<file path="src/rtl/wb_trace_tx.sv">
// Retirement trace transmitter: FIFOs MEM/WB writebacks, emits 5x32b records (HDR, PC_LO, PC_HI, D_LO, D_HI).
// Latency: wb_valid at edge E0 -> HDR presented after E1; one word per cycle when out_ready is held high.
// Backpressure: words hold while !out_ready; full FIFO drops records (sticky overflow, drop_count). Option: WB_TRACE_X0_FILTER_EN.
module wb_trace_tx #(
    parameter int DEPTH = 4,
    parameter int SEQ_W = 16
) (
    input  logic                     clk,
    input  logic                     reset,
    input  logic                     wb_valid,
    input  logic [63:0]              wb_pc,
    input  logic [4:0]               wb_rd,
    input  logic [63:0]              wb_data,
    output logic                     out_valid,
    input  logic                     out_ready,
    output logic [31:0]              out_word,
    output logic                     out_last,
    output logic                     overflow,
    output logic [7:0]               drop_count,
    output logic [$clog2(DEPTH):0]   fifo_count
);
    localparam int AW = $clog2(DEPTH);
    localparam int CW = AW + 1;

    typedef struct packed {
        logic [SEQ_W-1:0] seq;
        logic [4:0]       rd;
        logic [63:0]      pc;
        logic [63:0]      data;
    } rec_t;

    typedef enum logic [2:0] {
        S_IDLE, S_HDR, S_PC_LO, S_PC_HI, S_D_LO, S_D_HI
    } state_t;

    state_t           state_q, state_d;
    rec_t             mem_q [DEPTH];
    logic [AW-1:0]    wr_ptr_q, rd_ptr_q;
    logic [CW-1:0]    count_q;
    logic [SEQ_W-1:0] seq_q;
    logic [31:0]      word_q, word_d;
    logic             last_q, last_d;
    logic             overflow_q;
    logic [7:0]       drop_q;

    logic take, full, pop, push, drop;
    rec_t head, next_head, new_rec;

`ifdef WB_TRACE_X0_FILTER_EN
    assign take = wb_valid && (wb_rd != 5'd0);
`else
    assign take = wb_valid;
`endif

    assign full = (count_q == CW'(DEPTH));
    assign pop  = (state_q == S_D_HI) && out_ready;
    // A pop in the same cycle frees the slot, so a full FIFO can still accept.
    assign push = take && (!full || pop);
    assign drop = take && full && !pop;

    assign head      = mem_q[rd_ptr_q];
    assign next_head = mem_q[rd_ptr_q + AW'(1)];
    assign new_rec   = '{seq: seq_q, rd: wb_rd, pc: wb_pc, data: wb_data};

    function automatic logic [31:0] hdr_word(input rec_t r);
        return {8'hA5, 3'b000, r.rd, r.seq};
    endfunction

    always_ff @(posedge clk) begin
        if (push) begin
            mem_q[wr_ptr_q] <= new_rec;
        end
    end

    always_comb begin
        state_d = state_q;
        word_d  = word_q;
        last_d  = last_q;
        case (state_q)
            S_IDLE: begin
                if (count_q != '0) begin
                    state_d = S_HDR;
                    word_d  = hdr_word(head);
                    last_d  = 1'b0;
                end
            end
            S_HDR: if (out_ready) begin
                state_d = S_PC_LO;
                word_d  = head.pc[31:0];
            end
            S_PC_LO: if (out_ready) begin
                state_d = S_PC_HI;
                word_d  = head.pc[63:32];
            end
            S_PC_HI: if (out_ready) begin
                state_d = S_D_LO;
                word_d  = head.data[31:0];
            end
            S_D_LO: if (out_ready) begin
                state_d = S_D_HI;
                word_d  = head.data[63:32];
                last_d  = 1'b1;
            end
            S_D_HI: if (out_ready) begin
                last_d = 1'b0;
                if (count_q > CW'(1)) begin
                    state_d = S_HDR;
                    word_d  = hdr_word(next_head);
                end else begin
                    state_d = S_IDLE;
                    word_d  = '0;
                end
            end
            default: begin
                state_d = S_IDLE;
                word_d  = '0;
                last_d  = 1'b0;
            end
        endcase
    end

    always_ff @(posedge clk or negedge reset) begin
        if (!reset) begin
            state_q    <= S_IDLE;
            word_q     <= '0;
            last_q     <= 1'b0;
            wr_ptr_q   <= '0;
            rd_ptr_q   <= '0;
            count_q    <= '0;
            seq_q      <= '0;
            overflow_q <= 1'b0;
            drop_q     <= '0;
        end else begin
            state_q <= state_d;
            word_q  <= word_d;
            last_q  <= last_d;
            if (push) wr_ptr_q <= wr_ptr_q + AW'(1);
            if (pop)  rd_ptr_q <= rd_ptr_q + AW'(1);
            case ({push, pop})
                2'b10:   count_q <= count_q + CW'(1);
                2'b01:   count_q <= count_q - CW'(1);
                default: count_q <= count_q;
            endcase
            // Dropped records still consume a sequence number so the host sees the gap.
            if (take) seq_q <= seq_q + SEQ_W'(1);
            if (drop) begin
                overflow_q <= 1'b1;
                if (drop_q != 8'hFF) drop_q <= drop_q + 8'd1;
            end
        end
    end

    assign out_valid  = (state_q != S_IDLE);
    assign out_word   = word_q;
    assign out_last   = last_q;
    assign overflow   = overflow_q;
    assign drop_count = drop_q;
    assign fifo_count = count_q;

endmodule

</file>
<file path="config.mk">
export PLATFORM = asap7
export DESIGN_NAME = wb_trace_tx
export DESIGN_NICKNAME = d
export VERILOG_FILES = /design/src/rtl/wb_trace_tx.sv
export SDC_FILE = /design/constraint.sdc
export NUM_CORES = 1
export LEC_CHECK = 0
export ABC_CLOCK_PERIOD_IN_PS = 910
export BUFFER_PORTS_ARGS = -buffer_cell BUFx2_ASAP7_75t_R
export CAP_MARGIN = 20
export CORE_MARGIN = 1.5
export CORE_UTILIZATION = 40
export CORNER = WC
export DETAILED_ROUTE_END_ITERATION = 7
export PLACE_DENSITY = 0.64
export SYNTH_ARGS = -nofsm -noshare
export SYNTH_HDL_FRONTEND = slang
export SYNTH_SLANG_ARGS = --single-unit
</file>
<file path="constraint.sdc">
# times in ps, capacitances in fF
create_clock -name clk -period 910 [get_ports clk]
set_input_delay 182 -clock clk [delete_from_list [all_inputs] [get_ports clk]]
set_output_delay 182 -clock clk [all_outputs]
set_load 2 [all_outputs]
</file>
Yosys cells after proc, flatten, opt, wreduce, memory -nomap -nowiden
Memories as Yosys holds them, arrays and structs flattened. Cells that the tools add are included.

$add $sub $neg: 6. Bitwise operators: 1. Multiplexer cells: 23. Order comparisons: 1. Reductions and logical operators: 15. Eq/ne operators: 15.

Operators by type and width (number): $mux 32 (7); $pmux 32 s6 (1); $mux 3 (6); $pmux 3 s6 (1); $add 16x1->16 const B (1); $ne 2x2->1 const B (6); $eq 3x3->1 const B (3); $add 8x1->8 const B (1); $ne 8x8->1 const B (1); $eq 3x2->1 const B (2); $mux 1 (6); $pmux 3 s2 (1); $reduce_and 6->1 (1); $reduce_bool 3->1 (2); $add 2x1->2 const B (2); $logic_and 1x1->1 (4); $pmux 1 s4 (1); $reduce_and 4->1 (1); $add 3x1->3 const B (1); $eq 3x1->1 const B (1); $gt 3x1->1 const B (1); $logic_not 3->1 (1); $reduce_or 3->1 (1); $sub 3x1->3 const B (1); other kinds (7) (8).

Register bits: 68. Memories: 1. Input bits: 137. Output and inout bits: 46. Memory bits (writable): 596.

Memory list: mem_q (words 4, width 149, read ports 2, clocked after memory_dff 0, wr ports 1, RTL line 37) `rec_t mem_q [DEPTH];`.

Depth between registers and ports, before layout
Gate-level depths: netlist of the first run.

Depth in word-level cells: 6. Depth in mapped cells: 10. Gate-level depth less buffers: 5.

Worst setup path before layout of the first run
Ideal clock, no wire load.

Path type: input-to-reg. From: input port wb_valid. To: register seq_q[15]. Cell stages on the path: 6. Slack: 350.5 ps. Buffers on the path: 1. Setup time: 34.4 ps. Required time: 875.6 ps. Arrival time: 525.1 ps. Path through: INVx4 > OR5x2 > OR5x1 > BUFx6f > OR5x1 > XOR2x2.

RTL lines: start: declaration (RTL line 10) `input logic wb_valid,`; end signal: assignment (RTL line 145) `if (take) seq_q <= seq_q + SEQ_W'(1);`; end: declaration (RTL line 40) `logic [SEQ_W-1:0] seq_q;`.

Final worst setup path of the first run
From: register state_q[2]. To: output port out_valid.

Word-level cells in the longest chain between the ends: 1.

RTL lines: start: declaration (RTL line 36) `state_t state_q, state_d;`; start signal: assignment (RTL line 134) `state_q <= state_d;`; $reduce_bool 3->1 (RTL line 153) `assign out_valid = (state_q != S_IDLE);`; end: declaration (RTL line 14) `output logic out_valid,`.

No other way between the ends.

==> results of run 1 <==
## layout by cell type, fill, tap and decap left out, types with 13 or more instances in the layout
master,synthesis,routed
BUFx5,10,22
OR2x2,26,26
AO221x1,15,14
XNOR2x2,13,13
DFFASRHQNx1,68,68
DFFHQNx1,596,596
OA211x2,304,304
AO21x1,566,566
OR3x1,18,18
NAND2x1,348,348
AOI21x1,344,344
BUFx16f,0,35
OA21x2,174,174
NOR2x1,18,18
INVx1,349,346
TIEHIx1,1,68
BUFx6f,13,13
OR4x1,27,27
AND2x2,13,13
AND3x1,326,326
BUFx2,239,215
OAI21x1,27,27
## power by group
group	total (mW)	switching, mW	leakage, nW	internal [mW]
clock	0.518	0.244	333	0.274
combinational	1.84	0.965	2970	0.871
sequential	1.54	0.238	1980	1.30
## layout make-up
type                    instances  share of cell area [%]
clock inverters                 7                   0.182
repair buffers                253                    4.19
tie cells                      68                   0.607
clock buffers                  61                    3.10
well taps                     316                    1.88
inverters                     351                    3.17
flip-flops and latches        664                    40.8
multi-input cells            2268                    46.1
## flip-flops by register name (all words and copies together) (netlist names)
register and count:
out_word 32, overflow 1, rd_ptr_q 2, fifo_count 3
wr_ptr_q 2, out_last 1, drop_count 8, seq_q 16
state_q 3, mem_q 596
## cell families (layout without fill, tap and decap cells)
family                 count (synthesis)  in the layout  share of synthesized area [%]
XOR/XNOR                              25             25                          0.856
AO/OA/AOI/OAI                       1448           1448                           32.3
flip-flops                           664            664                           42.6
buffers and inverters                692            672                           9.17
AND/OR/NAND/NOR                      795            795                           15.1
other                                  1             68                        0.00934
## stage by stage
| stage | hold slack, ps | power, mW | worst slack (ps) | util (%) |
|---|---|---|---|---|
| after floorplan | 75.8 | 3.19 | 350 | - |
| after global placement | 78.0 | 3.38 | 210 | 40.7 |
| after global routing | 61.9 | 4.04 | 148 | 42.1 |
| after detailed placement | 78.6 | 3.40 | 209 | 40.7 |
| final | 69.1 | 3.90 | 185 | 42.1 |
| after CTS | 62.9 | 3.90 | 175 | 42.1 |
## worst min path at each step
stage / from / to / slack [ps] / cells past startpoint
3_3_place_gp: mem_q[0][133] / mem_q[0][133] / 78 / 1
5_1_grt: wb_data[59] / mem_q[2][59] / 62 / 2
6_report: reset / overflow / 69 / 1
2_1_floorplan: mem_q[1][148] / mem_q[1][148] / 76 / 1
4_1_cts: reset / overflow / 63 / 1
3_5_place_dp: mem_q[2][144] / mem_q[2][144] / 79 / 1
## layer usage
metal  GRT usage [%]  routed length (µm)
M4              2.82                1340
M3              18.7                5410
M2              25.1                4840
M6                 0                   0
M5              2.08                 340
M7                 0                   0
==> flow_summary_export.csv, run 1 <==
group,metric,value,unit
worst_setup_path,crit_chain,"AND3x1 -> BUFx2 -> INVx1 -> BUFx2",
worst_setup_path,required,728,ps
drt,firstDrtPassIters,4,
worst_setup_path,crit_path_end,"out_valid",
timing,rsz0062_at_grt,"no",
drt,ant_nets,0,
floorplan,io_pins,183,
timing,setup_tns,0,ps
placed_design,place_inst,3920,
floorplan,die_h,37.2,µm
timing,relSlewSlack,5.11,%
global_route,grtUsageTotal,9.94,%
worst_setup_path,crit_start,"state_q[2]",
timing,setup_viol,0,
worst_setup_path,cp_slowest_cell,"DFFASRHQNx1",
layout,antenna_cells,0,
clock_tree,cts_tree,"built",
worst_setup_path,worstRegToRegCells,7,
layout,layout.cells.non_filler,3988,
synth,avgSynthCellArea,0.129,µm²
global_route,grt_pass1_wl,17300,µm
global_route,grt_overflow_total,0,
global_route,grt_pass1_vias,28000,
synth,synthDistinctLibCells,42,
floorplan,die_area,1390,µm²
worst_setup_path,r2r-start,"state_q[0]",
drt,post-route-drc-count,0,
worst_setup_path,crit_arrival,543,ps
synth,synth_ff_type,"DFFHQNx1",
flow_run,maxCapViolCount,0,
floorplan,start_util,40.3,%
clock_tree,clk_pin_slew,23,ps
timing,finalCritPeriodShare,79.6,%
timing,fin_skew,17.5,ps
layout,drive_gt1_share,24.0,%
timing,fmaxAchievable,1380,MHz
clock_tree,cts_setup_buffers,0,
placed_design,dpl-instance-area,474,µm²
clock_tree,worstSkewPairLatency,145,ps
synth,yosysTopAreaCellShare,37.1,%
worst_setup_path,r2r_slack,221,ps
drt,vias_per_cell,8.41,
worst_setup_path,slowest_delay,142,ps
timing,hold_viol,0,
layout,multiInputGateArea,226,µm²
clock_tree,cts_hold_buf,0,
layout,final-seq-area,200,µm²
status,outcome,"finished clean",
floorplan,rows,126,
worst_setup_path,cp.depth,4,
clock_tree,clk_path_buf_depth,3,
floorplan,die-width,37.2,µm
synth,synth_top_cell_by_area,"DFFHQNx1",
worst_hold_path,min_path_type,"primary input to asynchronous set/reset pin",
synth,synth_cells,3625,
worst_setup_path,path_class,"flop to output pin",
synth,netlist_top_cells_count,"DFFHQNx1 (596), AO21x1 (566), INVx1 (349)",
drt,drt_wl_total,11900,µm
clock_tree,cts_buffers,39,
timing,period_needed,725,ps
clock_tree,postCtsResizedCells,0,
worst_setup_path,crit_path_frequent_cell,"BUFx2",
layout,final_area,490,µm²
synth,async_flop_share,10.2,%
clock_tree,cts_num_sinks,664,
power_and_ir_drop,vdd_drop_max,3.26,mV
placed_design,dp_hpwl,7500,µm
drt,drt_iter0_drc,804,
synth,netlist_top_cells_area,"DFFHQNx1 (37%), AO21x1 (11%), AOI21x1 (8.6%)",
clock_tree,clock-root-buffer,"BUFx8",
worst_setup_path,end_kind,"output pin",
power_and_ir_drop,p_leak,5280,nW
placed_design,gp_routability_congestion,0.563,
layout,syn_to_final_growth,4.55,%
timing,worst_slew_pin_slew,304,ps
worst_setup_path,worstReg2RegEnd,"mem_q[0][22]",
drt,wl_per_cell,2.99,µm
synth,ys_seq_area_share,42.6,%
drt,vias,33500,
synth,synth.most_common_cell,"DFFHQNx1",
synth,syn_area,468,µm²
worst_setup_path,path_delay_family,"buffers and inverters",
timing,slew_viol_final,0,
layout,fill_cells,5804,
clock_tree,htreeDepth,2,
worst_setup_path,crit_path_max_fanout,29,
placed_design,port_buffers,182,
global_route,grt_max_degree,93,
floorplan,core-area,1160,µm²
worst_setup_path,cp.buffers_inverters,3,
worst_setup_path,worstSetupStartpointType,"flop",
synth,ys_seq_elements,664,
power_and_ir_drop,power_density,7970,nW/µm²
layout,nets,3782,
synth,yosys_warnings,1,
Note: power is estimated with default switching activity, not from simulation.
==> run 2: changes to the inputs <==
ABC_AREA = 1   (was default)
ABC_CLOCK_PERIOD_IN_PS = 724   (was 910)
clock period = 724 ps   (was 910 ps; I/O delays follow)
==> run 2 against run 1 <==
Net effect:
- area after synthesis up 24%
- critical endpoint is now mem_q[1][12]
- via count up 22%
- global-route usage up 0.42 points
- utilization down 0.47 points
- sequential power up 23%
- total power up 47%
- non-clock buffer count up 42
- clock power up 31%
- worst setup slack worse by 70 ps
- critical path depth up 4
==> flow_summary_export.csv, run 2 <==
group,metric,value,unit
timing,slew_viol_final,0,
worst_setup_path,crit_arrival,727,ps
clock_tree,cts_setup_buffers,0,
worst_setup_path,path_class,"flop to flop",
placed_design,dp_hpwl,9750,µm
layout,syn_to_final_growth,3.19,%
drt,ant_nets,0,
synth,netlist_top_cells_count,"AO21x1 (615), DFFHQNx1 (596), OR3x1 (596)",
timing,setup_tns,0,ps
floorplan,start_util,40.4,%
global_route,grtUsageTotal,10.4,%
flow_run,maxCapViolCount,0,
synth,synth.most_common_cell,"AO21x1",
clock_tree,clock-root-buffer,"BUFx8",
clock_tree,cts_tree,"built",
layout,multiInputGateArea,321,µm²
floorplan,die_area,1690,µm²
synth,synth-xor-area-share,0.608,%
layout,drive_gt1_share,19.1,%
synth,yosysTopAreaCellShare,29.9,%
worst_setup_path,crit_path_max_fanout,91,
timing,fmaxAchievable,1640,MHz
drt,post-route-drc-count,0,
synth,syn_area,581,µm²
timing,finalCritPeriodShare,84.1,%
synth,yosys.area_share.simple,32.8,%
timing,setup_viol,0,
synth,async_flop_share,10.2,%
layout,final-seq-area,200,µm²
global_route,grt_pass1_wl,21900,µm
synth,ys_seq_area_share,34.4,%
timing,worst_slew_pin_slew,312,ps
power_and_ir_drop,vdd_drop_max,3.54,mV
power_and_ir_drop,power_density,9550,nW/µm²
worst_hold_path,min_path_type,"primary input to asynchronous set/reset pin",
placed_design,port_buffers,182,
layout,largest_reg_flops,596,
floorplan,io_pins,183,
clock_tree,clk_pin_slew,23,ps
clock_tree,postCtsResizedCells,0,
floorplan,rows,140,
layout,final_common_cell,"AO21x1",
synth,synth_ff_type,"DFFHQNx1",
layout,layout_common_cells,"AO21x1 (615), OR3x1 (596), DFFHQNx1 (596)",
global_route,grt_overflow_total,0,
drt,drt_iter0_drc,831,
synth,netlist_top_cells_area,"DFFHQNx1 (30%), AO21x1 (9.3%), OR3x1 (9.0%)",
status,outcome,"finished clean",
layout,fill_cells,7168,
clock_tree,cts_buffers,42,
synth,synth_cells,4785,
clock_tree,cts_num_sinks,664,
synth,synthAdderAreaFrac,0,%
timing,fin_skew,17.6,ps
drt,firstDrtPassIters,4,
synth,synth_compound_area_share,21.8,%
drt,wl_per_cell,2.91,µm
synth,synthDistinctLibCells,33,
synth,synth_comb_area_leader,"simple AND/OR/NAND/NOR gates",
clock_tree,cts_hold_buf,1,
clock_tree,clk_path_buf_depth,3,
drt,vias,40800,
worst_setup_path,worstSetupStartpointType,"flop",
layout,antenna_cells,0,
layout,regMostFlops,"mem_q",
synth,ys_seq_elements,664,
synth,synth_top_cell_by_area,"DFFHQNx1",
worst_setup_path,required,842,ps
worst_setup_path,end_kind,"flop",
synth,yosys_warnings,1,
floorplan,die_h,41.1,µm
timing,relSlewSlack,2.55,%
timing,whs,29.5,ps
floorplan,core-area,1440,µm²
global_route,grt_max_degree,107,
drt,vias_per_cell,7.89,
clock_tree,worstSkewPairLatency,148,ps
timing,period_needed,609,ps
power_and_ir_drop,finalPower,5.72,mW
drt,drt_wl_total,15100,µm
synth,avgSynthCellArea,0.121,µm²
timing,rsz0062_at_grt,"no",
placed_design,gp_routability_congestion,0.583,
global_route,grt_pass1_vias,35400,
floorplan,die-width,41.1,µm
clock_tree,htreeDepth,2,
layout,nets,4929,
timing,hold_viol,0,
power_and_ir_drop,p_leak,6260,nW
-- run 2: cell types whose count changed after synthesis, moves of 218 or more --
cell     previous run  this run
OR3x1              18       596
AND3x1            326        17
OA211x2           304         0
NAND2x2             1       301
OAI21x1            27       310
NOR2x1             18       236
-- run 2: worst max-delay path, cell delays in order, from the launching register on --
cell and delay (ps):
DFFASRHQNx1 149, INVx4 35, NOR2x2 29, NAND2x2 22
AO21x2 61, BUFx6f 50, BUFx6f 53, OR3x1 90
NAND2x2 19
-- run 2: path summary, 6_finish.rpt --
kind,from,endpoint,slack [ps],depth (start not counted)
setup / recovery,state_q[1],mem_q[1][12],115,8
hold / removal,reset,drop_count[2],30,2
setup reg to reg,state_q[1],mem_q[1][12],115,8
hold reg to reg,out_last,out_last,85,1
max in group asynchronous,reset,out_word[31],514,3
min in group clk,wb_data[31],mem_q[3][31],57,4
-- run 2: cell families after synthesis --
kind of cell	count (synthesis)
AOI/OAI and AO/OA	1242
xor gates and xnor gates	22
buffers and inverters	917
DFF	664
other	1
and+or+nand+nor	1939
-- run 2: per-stage QoR --
| stage | worst slack [ps] | cells | util, % | cell area [µm²] |
|---|---|---|---|---|
| floorplan | 245 | 4852 | - | 584 |
| CTS | 116 | 5173 | 41.6 | 599 |
| detailed placement | 111 | 5098 | 40.4 | 582 |
| global placement | 109 | 5098 | 40.4 | 582 |
| global route | 105 | 5173 | 41.6 | 599 |
| finish | 115 | 5173 | 41.6 | 599 |
-- run 2: where the power goes --
part | switching (mW) | internal [mW] | total, mW
Combinational | 1.90 | 1.25 | 3.16
Clock | 0.324 | 0.352 | 0.677
Sequential | 0.244 | 1.64 | 1.89
Total | 2.47 | 3.24 | 5.72
-- run 2: layer usage --
| metal | vias up | wire length [µm] | GRT usage (%) |
|---|---|---|---|
| M1 | 15300 | - | - |
| M2 | 22900 | 5720 | 24.9 |
| M3 | 2390 | 7320 | 21.0 |
| M4 | 227 | 1730 | 2.91 |
| M5 | 0 | 304 | 1.57 |
| M6 | 0 | 0 | 0 |
| M7 | - | 0 | 0 |
-- run 2: cell type report --
type	count	share of cell area, %
clock inverter	13	0.353
inverter	518	3.86
tap	351	1.71
sequential	664	33.3
tie	68	0.496
multi-input combinational	3203	53.6
timing repair buffer	295	4.13
clock buffer	61	2.55
